--- config.mk ---
export PLATFORM = ihp-sg13g2
export DESIGN_NAME = vga_timing_gen
export DESIGN_NICKNAME = d
export VERILOG_FILES = /design/src/rtl/vga_timing_gen.sv
export SDC_FILE = /design/constraint.sdc
export NUM_CORES = 1
export LEC_CHECK = 0
export ABC_AREA = 1
export BUFFER_PORTS_ARGS = -buffer_cell sg13g2_buf_4
export CAP_MARGIN = 10
export CORE_UTILIZATION = 50
export DETAILED_ROUTE_END_ITERATION = 6
export HOLD_SLACK_MARGIN = 0.15
export PLACE_DENSITY = 0.89
export SYNTH_ARGS = -nofsm -noshare
export SYNTH_HDL_FRONTEND = slang
export SYNTH_SLANG_ARGS = --single-unit
--- constraint.sdc ---
create_clock -name Clk -period 1.25 [get_ports Clk]
set_input_delay 0.0625 -clock Clk [delete_from_list [all_inputs] [get_ports Clk]]
set_output_delay 0.0625 -clock Clk [all_outputs]
set_load 0.02 [all_outputs]
--- src/rtl/vga_timing_gen.sv ---
// VGA raster timing generator with one-pixel registered colour and sync stage.
// Define VGA_TESTPAT_EN to add a Testpat input that replaces colour with 8 bars.
module vga_timing_gen #(
  parameter int   CLK_DIV  = 4,
  parameter int   H_ACTIVE = 640,
  parameter int   H_FP     = 16,
  parameter int   H_SYNC   = 96,
  parameter int   H_BP     = 48,
  parameter int   V_ACTIVE = 480,
  parameter int   V_FP     = 10,
  parameter int   V_SYNC   = 2,
  parameter int   V_BP     = 33,
  parameter logic SYNC_POL = 1'b0
) (
  input  logic       Clk,
  input  logic       Reset,
`ifdef VGA_TESTPAT_EN
  input  logic       Testpat,
`endif
  output logic       Pix_en,
  output logic [9:0] Hcount,
  output logic [8:0] Vcount,
  output logic       Visible,
  output logic       Frame_start,
  input  logic [7:0] Red_in,
  input  logic [7:0] Green_in,
  input  logic [7:0] Blue_in,
  output logic [7:0] Vga_r,
  output logic [7:0] Vga_g,
  output logic [7:0] Vga_b,
  output logic       Hsync,
  output logic       Vsync
);

  localparam int H_TOTAL = H_ACTIVE + H_FP + H_SYNC + H_BP;
  localparam int V_TOTAL = V_ACTIVE + V_FP + V_SYNC + V_BP;
  localparam int DW      = (CLK_DIV > 1) ? $clog2(CLK_DIV) : 1;

  localparam logic [DW-1:0] DIV_LAST = DW'(CLK_DIV - 1);
  localparam logic [9:0] H_LAST = 10'(H_TOTAL - 1);
  localparam logic [9:0] V_LAST = 10'(V_TOTAL - 1);
  localparam logic [9:0] H_VIS  = 10'(H_ACTIVE);
  localparam logic [9:0] V_VIS  = 10'(V_ACTIVE);
  localparam logic [9:0] HS_BEG = 10'(H_ACTIVE + H_FP);
  localparam logic [9:0] HS_END = 10'(H_ACTIVE + H_FP + H_SYNC - 1);
  localparam logic [9:0] VS_BEG = 10'(V_ACTIVE + V_FP);
  localparam logic [9:0] VS_END = 10'(V_ACTIVE + V_FP + V_SYNC - 1);

  logic [DW-1:0] div_q, div_d;
  logic [9:0]    h_q, h_d;
  logic [9:0]    v_q, v_d;
  logic          hs_q, hs_d;
  logic          vs_q, vs_d;
  logic [23:0]   rgb_q, rgb_d;
  logic          h_last, v_last;

  // Gated so Pix_en stays low in reset even when CLK_DIV=1.
  assign Pix_en      = (div_q == DIV_LAST) & ~Reset;
  assign h_last      = (h_q == H_LAST);
  assign v_last      = (v_q == V_LAST);
  assign Frame_start = Pix_en & h_last & v_last;

  assign Hcount  = h_q;
  assign Vcount  = (v_q < V_VIS) ? v_q[8:0] : 9'd0;
  assign Visible = (h_q < H_VIS) && (v_q < V_VIS);

  always_comb begin
    div_d = (div_q == DIV_LAST) ? '0 : div_q + DW'(1);
    h_d   = h_q;
    v_d   = v_q;
    if (Pix_en) begin
      h_d = h_last ? 10'd0 : h_q + 10'd1;
      if (h_last)
        v_d = v_last ? 10'd0 : v_q + 10'd1;
    end
  end

`ifdef VGA_TESTPAT_EN
  logic [2:0] bar;
  assign bar = 3'(h_q / 10'(H_ACTIVE / 8));
`endif

  always_comb begin
    hs_d  = (h_q >= HS_BEG && h_q <= HS_END) ? SYNC_POL : ~SYNC_POL;
    vs_d  = (v_q >= VS_BEG && v_q <= VS_END) ? SYNC_POL : ~SYNC_POL;
    rgb_d = {Red_in, Green_in, Blue_in};
`ifdef VGA_TESTPAT_EN
    if (Testpat) begin
      unique case (bar)
        3'd0: rgb_d = 24'hFFFFFF;
        3'd1: rgb_d = 24'hFFFF00;
        3'd2: rgb_d = 24'h00FFFF;
        3'd3: rgb_d = 24'h00FF00;
        3'd4: rgb_d = 24'hFF00FF;
        3'd5: rgb_d = 24'hFF0000;
        3'd6: rgb_d = 24'h0000FF;
        3'd7: rgb_d = 24'h000000;
      endcase
    end
`endif
    if (!Visible)
      rgb_d = '0;
  end

  always_ff @(posedge Clk or posedge Reset) begin
    if (Reset) begin
      div_q <= '0;
      h_q   <= '0;
      v_q   <= '0;
    end else begin
      div_q <= div_d;
      h_q   <= h_d;
      v_q   <= v_d;
    end
  end

  always_ff @(posedge Clk or posedge Reset) begin
    if (Reset) begin
      hs_q  <= ~SYNC_POL;
      vs_q  <= ~SYNC_POL;
      rgb_q <= '0;
    end else if (Pix_en) begin
      hs_q  <= hs_d;
      vs_q  <= vs_d;
      rgb_q <= rgb_d;
    end
  end

  assign Hsync = hs_q;
  assign Vsync = vs_q;
  assign Vga_r = rgb_q[23:16];
  assign Vga_g = rgb_q[15:8];
  assign Vga_b = rgb_q[7:0];

endmodule

--- ihp-sg13g2_excerpts/config.mk ---
# Some lines of ihp-sg13g2/config.mk
# A value set with ?= is a default, which the design's own settings replace.
export DONT_USE_CELLS += \
sg13g2_lgcp_1 \
sg13g2_sighold \
sg13g2_slgcp_1 \
sg13g2_dfrbp_2
export CORE_MARGIN ?= 17.5
export PLACE_DENSITY ?= 0.65
export MIN_ROUTING_LAYER    ?= Metal2
export MAX_ROUTING_LAYER    ?= Metal5
--- ihp-sg13g2_excerpts/tech.lef ---
# Some lines of ihp-sg13g2/lef/sg13g2_tech.lef
LAYER Metal2
  TYPE ROUTING ;
  DIRECTION VERTICAL ;
  PITCH 0.48 ;
  WIDTH 0.20 ;
END Metal2
LAYER Metal3
  TYPE ROUTING ;
  DIRECTION HORIZONTAL ;
  PITCH 0.42 ;
  WIDTH 0.20 ;
END Metal3
LAYER Metal4
  TYPE ROUTING ;
  DIRECTION VERTICAL ;
  PITCH 0.48 ;
  WIDTH 0.20 ;
END Metal4
LAYER Metal5
  TYPE ROUTING ;
  DIRECTION HORIZONTAL ;
  PITCH 0.42 ;
  WIDTH 0.20 ;
END Metal5
# Some lines of ihp-sg13g2/lef/sg13g2_stdcell.lef
SITE CoreSite
  CLASS CORE ;
  SIZE 0.48 BY 3.78 ;
END CoreSite
--- ihp-sg13g2_excerpts/setRC.tcl ---
# Some lines of ihp-sg13g2/setRC.tcl
# Resistance in kohm and capacitance in pF, per um of wire. Final timing uses extracted values instead.
set_layer_rc -layer Metal2 -resistance 2.53519E-03 -capacitance 1.69121E-04
set_layer_rc -layer Metal3 -resistance 1.54329E-03 -capacitance 1.82832E-04
set_layer_rc -layer Metal4 -resistance 6.31424E-04 -capacitance 1.66454E-04
set_layer_rc -layer Metal5 -resistance 6.84051E-04 -capacitance 8.57431E-05
set_wire_rc -signal -resistance 2.07259E-03 -capacitance 1.73072E-04
set_wire_rc -clock -resistance 2.48603E-03 -capacitance 1.44812E-04
--- ihp-sg13g2_excerpts/cells.lib ---
/* Parts of the Liberty data used for synthesis and timing (excerpt, values as in the source).
   Cells: for some kinds of gate, the type with the most instances after synthesis (run 1). Some
   cells of the worst setup path after layout (run 1) are included. Some of that path's arcs have
   their delay table, with only the index points near the path's slews and loads. Further tables are
   examples, with their first few index points only. Everything else is left out. */
/* ihp-sg13g2/lib/sg13g2_stdcell_typ_1p20V_25C.lib */
library (sg13g2_stdcell_typ_1p20V_25C) {
  delay_model : table_lookup;
  capacitive_load_unit (1,pf);
  leakage_power_unit : "1pW";
  time_unit : "1ns";
  voltage_unit : "1V";
  input_threshold_pct_fall : 50;
  input_threshold_pct_rise : 50;
  nom_temperature : 25;
  nom_voltage : 1.2;
  output_threshold_pct_fall : 50;
  output_threshold_pct_rise : 50;
  slew_lower_threshold_pct_fall : 20;
  slew_lower_threshold_pct_rise : 20;
  slew_upper_threshold_pct_fall : 80;
  slew_upper_threshold_pct_rise : 80;
  operating_conditions (sg13g2_stdcell_typ_1p20V_25C) {
    process : 1;
    temperature : 25;
    voltage : 1.2;
  }
  power_lut_template (POWER_7x7ds1) {
    variable_1 : input_transition_time;
    variable_2 : total_output_net_capacitance;
  }
  lu_table_template (TIMING_DELAY_7x7ds1) {
    variable_1 : input_net_transition;
    variable_2 : total_output_net_capacitance;
  }
  power_lut_template (passive_POWER_7x1ds1) {
    variable_1 : input_transition_time;
  }
  cell (sg13g2_buf_2) {
    area : 9.072;
    pin (X) {
      direction : "output";
      function : "A";
      max_capacitance : 0.6;
      timing () {
        related_pin : "A";
        timing_sense : positive_unate;
        timing_type : combinational;
        cell_rise (TIMING_DELAY_7x7ds1) {
          index_1 ("0.0966, 0.174, 0.3294");
          index_2 ("0.001, 0.0468, 0.078");
          values ( \
            "0.0935084, 0.164723, 0.20844", \
            "0.117733, 0.190429, 0.234213", \
            "0.152792, 0.229717, 0.272788" \
          );
        }
      }
    }
    pin (A) {
      direction : "input";
      capacitance : 0.00261926;
    }
  }
  cell (sg13g2_dfrbpq_1) {
    area : 48.9888;
    cell_leakage_power : 510.516;
    pin (Q) {
      direction : "output";
      function : "IQ";
      max_capacitance : 0.3;
    }
    pin (CLK) {
      direction : "input";
      capacitance : 0.00276968;
      internal_power () {
        rise_power (passive_POWER_7x1ds1) {
          index_1 ("0.0186, 0.0966");
          values ( \
            "0.0110468, 0.0106605" \
          );
        }
      }
    }
    pin (D) {
      direction : "input";
      capacitance : 0.00141962;
    }
    pin (RESET_B) {
      direction : "input";
      capacitance : 0.00508666;
    }
    ff (IQ,IQN) {
      clear : "RESET_B'";
      clocked_on : "CLK";
      next_state : "D";
    }
  }
  cell (sg13g2_inv_1) {
    area : 5.4432;
    cell_leakage_power : 63.0032;
    pin (Y) {
      direction : "output";
      function : "!(A)";
      max_capacitance : 0.3;
      timing () {
        related_pin : "A";
        timing_sense : negative_unate;
        timing_type : combinational;
        cell_fall (TIMING_DELAY_7x7ds1) {
          index_1 ("0.0186, 0.0966");
          index_2 ("0.001, 0.0234, 0.039");
          values ( \
            "0.0198838, 0.0721482, 0.106608", \
            "0.0396842, 0.11785, 0.155482" \
          );
        }
      }
    }
    pin (A) {
      direction : "input";
      capacitance : 0.00286745;
    }
  }
  cell (sg13g2_nand2_1) {
    area : 7.2576;
    cell_leakage_power : 81.2456;
    pin (Y) {
      direction : "output";
      function : "!(A*B)";
      max_capacitance : 0.3;
      timing () {
        related_pin : "B";
        timing_sense : negative_unate;
        timing_type : combinational;
        cell_fall (TIMING_DELAY_7x7ds1) {
          index_1 ("0.0186, 0.0966, 0.174");
          index_2 ("0.001, 0.0234, 0.039");
          values ( \
            "0.0350609, 0.128175, 0.191859", \
            "0.0596944, 0.16506, 0.229528", \
            "0.0739712, 0.196359, 0.264002" \
          );
        }
      }
      internal_power () {
        related_pin : "B";
        rise_power (POWER_7x7ds1) {
          index_1 ("0.0186, 0.0966");
          index_2 ("0.001, 0.0234");
          values ( \
            "0.00191815, 0.00206323", \
            "0.00176814, 0.00192937" \
          );
        }
      }
    }
    pin (A) {
      direction : "input";
      capacitance : 0.00288593;
    }
    pin (B) {
      direction : "input";
      capacitance : 0.00297812;
    }
  }
  cell (sg13g2_nor2_1) {
    area : 7.2576;
    cell_leakage_power : 82.9235;
    pin (Y) {
      direction : "output";
      function : "!(A+B)";
      max_capacitance : 0.3;
    }
    pin (A) {
      direction : "input";
      capacitance : 0.00304068;
    }
    pin (B) {
      direction : "input";
      capacitance : 0.00291906;
    }
  }
  cell (sg13g2_nor3_2) {
    area : 16.3296;
    pin (Y) {
      direction : "output";
      function : "!(A+B+C)";
      max_capacitance : 0.6;
      timing () {
        related_pin : "A";
        timing_sense : negative_unate;
        timing_type : combinational;
        cell_rise (TIMING_DELAY_7x7ds1) {
          index_1 ("0.0186, 0.0966, 0.174");
          index_2 ("0.001, 0.0468");
          values ( \
            "0.0698204, 0.274513", \
            "0.0948904, 0.301871", \
            "0.109775, 0.323608" \
          );
        }
      }
    }
    pin (A) {
      direction : "input";
      capacitance : 0.00575969;
    }
    pin (B) {
      direction : "input";
      capacitance : 0.0057518;
    }
    pin (C) {
      direction : "input";
      capacitance : 0.00557185;
    }
  }
}
; ---- Cells and area after synthesis (run 1), for the excerpt's cell types
[synth_cells_by_type]
columns = lib_cell, n, area_um2
row1 = nand2_1, 83, 602.4
row2 = dfrbpq_1, 48, 2351.5
row3 = nor2_1, 23, 166.9
row4 = inv_1, 21, 114.3
row5 = nor3_2, 1, 16.3
row6 = other types (16), 85, 858.2
row7 = total, 261, 4109.6

; ---- Cell delays on the worst setup path of the routed design (run 1)
; Extracted parasitics: loads include the wires, and delays are computed at the effective capacitance, not at the whole load.
[layout_launch]
kind = register to register
launch_clock_arrival_ns = 0.2296
[layout_arcs]
columns = lib_cell, arc, edge_in_out, input_wire_delay_ns, input_transition_ns, load_pF, cell_delay_ns, out_arrival_ns
row1 = dfrbpq_1, CLK to Q, rise to rise, 0.0000, 0.0428, 0.0122, 0.2005, 0.4301
row2 = inv_1, A to Y, rise to fall, 0.0000, 0.0583, 0.0113, 0.0600, 0.4901
row3 = nor3_2, A to Y, fall to rise, 0.0001, 0.0473, 0.0124, 0.1300, 0.6203
row4 = buf_2, A to X, rise to rise, 0.0001, 0.1112, 0.0258, 0.1366, 0.7570
row5 = nand2_1, B to Y, rise to fall, 0.0002, 0.0640, 0.0056, 0.0699, 0.8271
row6 = dlygate4sd3_1, A to X, fall to fall, 0.0000, 0.0464, 0.0064, 0.3931, 1.2202
row7 = xnor2_1, B to Y, fall to fall, 0.0001, 0.0462, 0.0050, 0.0996, 1.3198
[layout_capture]
arrival_time_ns = 1.3199
required_time_ns = 1.3587
path_slack_ns = 0.0388

==> impl_metrics.json, run 1 <==
{
  "netlist.area_leader.share": 0.5722,
  "slew_headroom": 0.9022,
  "synth_most_common_cell": "nand2_1",
  "critPathTopFamily": "buffers and inverters",
  "avgRoutedWirePerCell_microns": 25.75,
  "routed-via-count": 2243,
  "r2r-start": "div_q[0]",
  "rr_worst_depth": 6,
  "crit_buf_inv": 3,
  "synth.largest_area_cell": "dfrbpq_1",
  "synth_cell_types": 21,
  "routabilityCongestion": 0.4813,
  "antenna_found_initial": 0,
  "syn2layout_area_growth_pct": 45.78,
  "worst_r2r_endpoint": "Hcount[4]",
  "yosysWarningCount": 1,
  "fin_crit_ps": 1211,
  "grt_pass1_wl_mm": 15.43,
  "antenna_cells": 0,
  "fmax_ghz": 0.8257,
  "drive_gt1_frac": 0.2690,
  "start_util": 0.5238,
  "r2r_slack_ps": 40,
  "end_kind": "flop",
  "drv_fanout": 0,
  "rsz0062_at_grt": "yes",
  "tap-cell-count": 0,
  "cp_slowest_stage_delay_ps": 390,
  "arrival_ps": 1320,
  "crit_fanout": 4,
  "dr.pass1.iters": 4,
  "die_width_microns": 125.7,
  "crit_required_ps": 1360,
  "grt_use_total": 0.08942,
  "top_usage_layer": "Metal2",
  "routed_wl_mm": 10.15,
  "critPathSlowestCell": "dlygate4sd3_1",
  "grt-ovfl-total": 0,
  "skew_ps": 4.290,
  "first_global_vias": 2259,
  "metal4_length_microns": 357,
  "min_path_type": "primary input to flop",
  "cts.sinks": 48,
  "tns_ps": 0,
  "syn_nets": 287,
  "path_cells": "inv_1 -> nor3_2 -> buf_2 -> nand2_1 -> dlygate4sd3_1 -> xnor2_1",
  "final_cell_area_sq_um": 5991,
  "synth.avg_cell_area_sq_um": 15.75,
  "use_metal3": 0.1293,
  "port_buffers": 73,
  "status": "finished, final reports clean",
  "pin_count": 74,
  "min_from": "Reset",
  "path_clk_slew_ps": 40,
  "die_h_microns": 125.7,
  "drc_errors": 0,
  "hold_viol": 0,
  "synth-seq-cells": 48,
  "grt_max_degree": 9,
  "p_per_area_nw_per_um2": 570.8,
  "holdPathStages": 7,
  "fin_crit_sh": 0.9689,
  "place_area_sq_um": 5316,
  "p_leak_nw": 169.4,
  "cts-buffers-inserted": 9,
  "avgViaCountPerCell": 5.693,
  "ys.flop_type": "dfrbpq_1",
  "die_area_sq_um": 15790,
  "clockBufferDepth": 2,
  "core_sq_um": 7845,
  "rows": 23,
  "gr-usage-metal4": 0.005131,
  "cp-start-kind": "flop",
  "grt_util_metal2": 0.2375,
  "clock_latency_ps": 230,
  "ir_worst_vdd_mv": 4.919,
  "synth.yosys.seq_area_share": 0.5722,
  "finalSetupViolations": 0,
  "route.metal3.wl_mm": 4.304,
  "wl_metal2_mm": 5.483,
  "maxCapViolations": 0,
  "syn_area_sq_um": 4110,
  "dp_hpwl_mm": 7.225,
  "cts_tree": "done",
  "hold_end": "v_q[1]",
  "ys_top_cells_by_area": "dfrbpq_1 57%, nand2_1 15%, nand3_1 6.6%",
  "drtIter0Drc": 159,
  "worst_pin_slew_ps": 245.2,
  "antenna_left": 0,
  "cp_num_cells": 6,
  "cts_max_level": 3,
  "criticalPathCategory": "flop to flop",
  "finalMaxSlewViolations": 0,
  "nNetsFinal": 422,
  "cts_root_buf": "buf_4",
  "yosys-top-cells-count": "83 x nand2_1, 48 x dfrbpq_1, 30 x nand3_1",
  "syn_inst": 261
}
==> layout make-up <==
cell class / instances / area [sq um]
Sequential cell: 48 / 2359
Fill cell: 310 / 1854
Timing Repair Buffer: 131 / 1751
Multi-Input combinational cell: 183 / 1615
Inverter: 23 / 136.1
Clock buffer: 9 / 130.6
==> worst reg2reg max path, delay by kind of cell (launching register included) <==
kind                   cells  stage delay, ps
XOR/XNOR                   1             100
buffers and inverters      3             590
flip-flops                 1             200
AND/OR/NAND/NOR            2             200
==> worst max path at each step <==
stage | slack [ps] | from | end
2_1_floorplan | 130 | Hcount[0] | v_q[1]
3_3_place_gp | 120 | div_q[0] | rgb_q[0]
3_5_place_dp | 90 | Hcount[0] | v_q[5]
4_1_cts | -10 | div_q[0] | Frame_start
5_1_grt | -50 | Hcount[1] | Frame_start
6_report | 40 | div_q[0] | Hcount[4]
==> cell usage in the layout (no fill, tap or decap), types with 6 or more instances in the layout <==
cell and instances:
buf_1 24, buf_2 6, buf_4 83, dfrbpq_1 44
dlygate4sd3_1 26, inv_1 19, nand2_1 81, nand3_1 30
nor2_1 23, o21ai_1 6, xnor2_1 12
==> kinds of logic after synthesis <==
| group | share of synthesized area |
|---|---|
| and+or+nand+nor | 0.3148 |
| xor gates and xnor gates | 0.04945 |
| buffers and inverters | 0.04371 |
| DFF | 0.5722 |
| AOI/OAI and AO/OA | 0.01987 |
==> per-layer routing <==
metal | part of all wire | vias to the layer above
Metal5 | 0 | -
Metal2 | 0.54 | 1046
Metal3 | 0.42 | 55
Metal4 | 0.035 | 0
Metal1 | - | 1142
==> through the flow <==
step | power, mW | std cells | hold slack (ps) | util | setup slack (ps)
global placement | 2.749 | 351 | 230.7 | 0.6776 | 124.5
global route | 3.523 | 394 | 268.0 | 0.7636 | -51.40
finish | 3.420 | 394 | 257.8 | 0.7636 | 38.84
floorplan | 2.489 | 261 | 163.7 | - | 125.6
CTS | 3.404 | 389 | 173.5 | 0.7549 | -9.658
detailed placement | 2.773 | 351 | 233.4 | 0.6776 | 89.67
==> flip-flops by register name (all words and copies together) (netlist names) <==
| register | count |
|---|---|
| rgb_q | 24 |
| Vsync | 1 |
| div_q | 2 |
| Hcount | 10 |
| Hsync | 1 |
| v_q | 10 |
==> what timing repair did <==
item                       in CTS  in global routing
setup endpoints to repair       5                 15
hold endpoints to repair       28                  0
pin swaps                       2                  3
hold buffers                   26                  0
setup buffers                   3                  5
gates resized for setup         5                 10
==> where the power goes <==
group          total, mW  switching, mW  internal [mW]
Clock              0.580          0.315          0.264
Combinational      0.537          0.258          0.279
Sequential          2.30         0.0735           2.23
Power figures use the tool's default switching activity.
==> run 2: changes to the inputs <==
- PLACE_DENSITY: 0.89 -> 0.79
==> impl_metrics.json, run 2 (same netlist as run 1, synthesis figures left out) <==
{
  "min_from": "Reset",
  "tap-cell-count": 0,
  "grt_util_metal2": 0.2031,
  "r2r-start": "div_q[0]",
  "routed-via-count": 2116,
  "drc_errors": 0,
  "slew_headroom": 0.9032,
  "min_path_type": "primary input to flop",
  "holdPathStages": 5,
  "cts.sinks": 48,
  "power.internal_mw": 2.769,
  "fmax_ghz": 0.8586,
  "avgViaCountPerCell": 5.398,
  "p_leak_nw": 169.8,
  "worst_r2r_endpoint": "Hcount[4]",
  "dpl.cell_count": 352,
  "grt_pass1_wl_mm": 14.19,
  "final_common_cell": "buf_4",
  "regMostFlops": "rgb_q",
  "p_sw_mw": 0.6161,
  "cts_root_buf": "buf_4",
  "arrival_ps": 1100,
  "dp_hpwl_mm": 6.630,
  "cts_max_level": 3,
  "r2r_slack_ps": 120,
  "avgRoutedWirePerCell_microns": 23.06,
  "end_kind": "output port",
  "antenna_found_initial": 0,
  "hold_end": "Hcount[3]",
  "finalMaxSlewViolations": 0,
  "die_width_microns": 125.7,
  "routabilityCongestion": 0.5036,
  "rows": 23,
  "grt_max_degree": 9,
  "drtIter0Drc": 103,
  "die_h_microns": 125.7,
  "cts_tree": "done",
  "worst_pin_slew_ps": 242.7,
  "nNetsFinal": 420,
  "most-common-layout-cells": "82 x buf_4, 81 x nand2_1, 42 x dfrbpq_1",
  "rsz0062_at_grt": "yes",
  "drive_gt1_frac": 0.2806,
  "hold_viol": 0,
  "criticalPathCategory": "flop to output port",
  "rr_worst_depth": 5,
  "antenna_cells": 0,
  "final_cells": 392,
  "status": "finished, final reports clean",
  "ir_worst_vdd_mv": 4.745,
  "finalPower_mw": 3.385,
  "port_buffers": 73,
  "start_util": 0.5238,
  "core_sq_um": 7845,
  "grt_use_total": 0.08128,
  "dr.pass1.iters": 4,
  "sw_frac_of_total": 0.1820,
  "clock_latency_ps": 230,
  "power_frac_seq": 0.678,
  "first_global_vias": 2189,
  "drv_fanout": 0,
  "crit_fanout": 8,
  "cts-buffers-inserted": 9,
  "clockBufferDepth": 2,
  "antenna_left": 0,
  "power.share.clock": 0.168,
  "largest_reg_flops": 24,
  "top_usage_layer": "Metal2",
  "cp-start-kind": "flop",
  "syn2layout_area_growth_pct": 45.30,
  "crit_required_ps": 1190,
  "fin_crit_sh": 0.9317,
  "p_comb_frac": 0.155,
  "finalSetupViolations": 0,
  "gr-usage-metal4": 0,
  "fin_crit_ps": 1165,
  "use_metal3": 0.1307,
  "maxCapViolations": 0,
  "routed_wl_mm": 9.041,
  "fin_hold_ws_ps": 152.8,
  "p_per_area_nw_per_um2": 566.9,
  "pin_count": 74,
  "skew_ps": 2.609,
  "die_area_sq_um": 15790,
  "grt-ovfl-total": 0,
  "path_clk_slew_ps": 40
}
[run 2: cell count changes in the layout (fill, tap and decap cells not counted), moves of 2 or more]
cell and change:
buf_2 +3, buf_1 -3, dfrbpq_1 -2, dfrbpq_2 +2
[run 2: repair_timing]
item / CTS / global route
setup endpoints to repair: 4 / 17
pin swaps: 0 / 3
hold buffers: 25 / 0
hold endpoints to repair: 25 / 0
setup buffers: 0 / 6
resized for setup: 3 / 13
[run 2: critical path, stage by stage, from the launching register on]
cell and delay, ps:
dfrbpq_2 200, inv_1 50, nor3_2 160, buf_2 180, buf_1 160, buf_4 140
[run 2: final cells by class]
cell class | count | area, sq um
clock buffer | 9 | 130.6
fill | 314 | 1874
inverter | 23 | 134.3
multi-input combinational | 183 | 1618
sequential | 48 | 2362
timing repair buffer | 129 | 1725
[run 2: through the flow]
step           setup TNS, ps  area, sq um  utilization  setup slack [ps]
4_1_cts               -5.532         5879       0.7493            -5.532
3_3_place_gp               0         5329       0.6792             132.8
5_1_grt               -20.44         5971       0.7611            -10.63
2_1_floorplan              0         4110            -             125.6
3_5_place_dp               0         5329       0.6792             94.04
6_report                   0         5971       0.7611             85.32
[run 2: worst max path at each step]
stage | from | end | slack [ps]
final | div_q[0] | Pix_en | 90
after floorplan | Hcount[0] | v_q[1] | 130
after global placement | div_q[0] | rgb_q[9] | 130
after CTS | div_q[0] | Frame_start | -6
after global routing | div_q[0] | Pix_en | -10
after detailed placement | Hcount[1] | v_q[5] | 90
[run 2: power by group through the flow]
stage | registers [mW] | clock network (mW) | logic [mW]
after detailed placement | 2.31 | 0 | 0.464
after floorplan | 2.38 | 0 | 0.107
after global placement | 2.30 | 0 | 0.460
after global routing | 2.30 | 0.641 | 0.563
after CTS | 2.28 | 0.581 | 0.521
final | 2.29 | 0.569 | 0.523
[run 2: per-layer routing]
metal	share of wire	wire length (microns)
Metal2	0.53	4749
Metal3	0.46	4169
Metal4	0.013	122
Metal5	0	0
==> run 3: changes to the inputs <==
- REMOVE_ABC_BUFFERS: unset -> 1
==> impl_metrics.json, run 3 (same netlist as run 1, synthesis figures left out) <==
{
  "drive_gt1_frac": 0.2688,
  "start_util": 0.5238,
  "p_leak_nw": 168.9,
  "nNetsFinal": 426,
  "die_h_microns": 125.7,
  "r2r-start": "Hcount[1]",
  "end_kind": "output port",
  "r2r_slack_ps": 50,
  "die_width_microns": 125.7,
  "final_common_cell": "buf_4",
  "routed-via-count": 2224,
  "grt-ovfl-total": 0,
  "clock_latency_ps": 220,
  "worst_pin_slew_ps": 229.1,
  "final_cells": 398,
  "largest_reg_flops": 24,
  "dp_hpwl_mm": 6.734,
  "crit_start": "Hcount[1]",
  "endpoint": "Frame_start",
  "pin_count": 74,
  "critPathSlowestCell": "dfrbpq_2",
  "dr.pass1.iters": 4,
  "skew_ps": 5.108,
  "syn2layout_area_growth_pct": 46.36,
  "drv_fanout": 0,
  "avgRoutedWirePerCell_microns": 24.88,
  "cts_root_buf": "buf_4",
  "clockBufferDepth": 2,
  "antenna_found_initial": 0,
  "cts-buffers-inserted": 9,
  "fin_crit_sh": 0.9650,
  "hold_viol": 0,
  "crit_buf_inv": 2,
  "grt_pass1_wl_mm": 15.32,
  "cts_tree": "done",
  "maxCapViolations": 0,
  "avgViaCountPerCell": 5.588,
  "fin_crit_ps": 1206,
  "rows": 23,
  "routabilityCongestion": 0.4952,
  "first_global_vias": 2256,
  "worst_r2r_endpoint": "v_q[7]",
  "regMostFlops": "rgb_q",
  "critPathTopFamily": "simple AND/OR/NAND/NOR gates",
  "crit_fanout": 6,
  "cp-start-kind": "flop",
  "grt_use_total": 0.08734,
  "fmax_ghz": 0.8290,
  "cts_max_level": 3,
  "criticalPathCategory": "flop to output port",
  "port_buffers": 73,
  "slew_headroom": 0.9086,
  "antenna_cells": 0,
  "drtIter0Drc": 133,
  "crit_required_ps": 1190,
  "cts.sinks": 48,
  "setup_ws_ps": 43.69,
  "cp_num_cells": 7,
  "tap-cell-count": 0,
  "drc_errors": 0,
  "most-common-layout-cells": "83 x buf_4, 81 x nand2_1, 42 x dfrbpq_1",
  "cp_slowest_stage_delay_ps": 210,
  "p_per_area_nw_per_um2": 566.7,
  "die_area_sq_um": 15790,
  "path_cells": "nand2_2 -> nor3_2 -> nand3_1 -> nor2b_2 -> inv_4 -> nor2_2 -> buf_4",
  "final_cell_area_sq_um": 6015,
  "min_path_type": "primary input to asynchronous set/reset pin",
  "status": "finished, final reports clean",
  "rr_worst_depth": 8,
  "path_clk_slew_ps": 50,
  "dpl.cell_count": 351,
  "grt_max_degree": 9,
  "place_area_sq_um": 5311,
  "tns_ps": 0,
  "arrival_ps": 1140,
  "antenna_left": 0,
  "finalSetupViolations": 0,
  "core_sq_um": 7845,
  "ir_worst_vdd_mv": 9.388,
  "finalMaxSlewViolations": 0,
  "dpl_worst_slack_ps": 62.70,
  "routed_wl_mm": 9.904
}
==> run 3: per-stage QoR <==
step | power [mW] | util | hold WS, ps
2_1_floorplan | 2.489 | - | 163.7
3_3_place_gp | 2.747 | 0.6769 | 228.6
3_5_place_dp | 2.761 | 0.6769 | 232.1
4_1_cts | 3.396 | 0.7532 | 160.3
5_1_grt | 3.524 | 0.7667 | 174.5
6_report | 3.408 | 0.7667 | 176.4
==> run 3: metal layers <==
layer | wire length (microns) | track usage | vias up
Metal5 | 0 | 0 | -
Metal4 | 311 | 0.001207 | 0
Metal3 | 4339 | 0.1298 | 57
Metal2 | 5254 | 0.2312 | 1020
Metal1 | - | - | 1147
==> run 3: area by class of cell <==
class	count	area, sq um
sequential	48	2362
timing repair buffer	135	1765
inverter	23	134.3
clock buffer	9	130.6
fill	306	1831
multi-input combinational	183	1622
==> run 3: worst min path at each step <==
stage	start	end	cells after the start
6_report	Reset	Hcount[4]	2
5_1_grt	Reset	div_q[0]	2
4_1_cts	Reset	Hcount[4]	2
3_5_place_dp	Red_in[0]	rgb_q[16]	3
3_3_place_gp	Red_in[0]	rgb_q[16]	3
2_1_floorplan	Blue_in[0]	rgb_q[0]	2
==> run 3: repair_timing <==
action                     4_1_cts  5_1_grt
hold buffers                    25        0
hold endpoints to repair        25        0
setup endpoints to repair       10       28
resized for setup                8       12
setup buffers                    3       10
pin swaps                        3        5
==> run 3: report_power, final <==
part / internal [mW] / switching [mW]
sequential: 2.23 / 0.0770
clock: 0.265 / 0.324
combinational: 0.275 / 0.237
total: 2.77 / 0.638
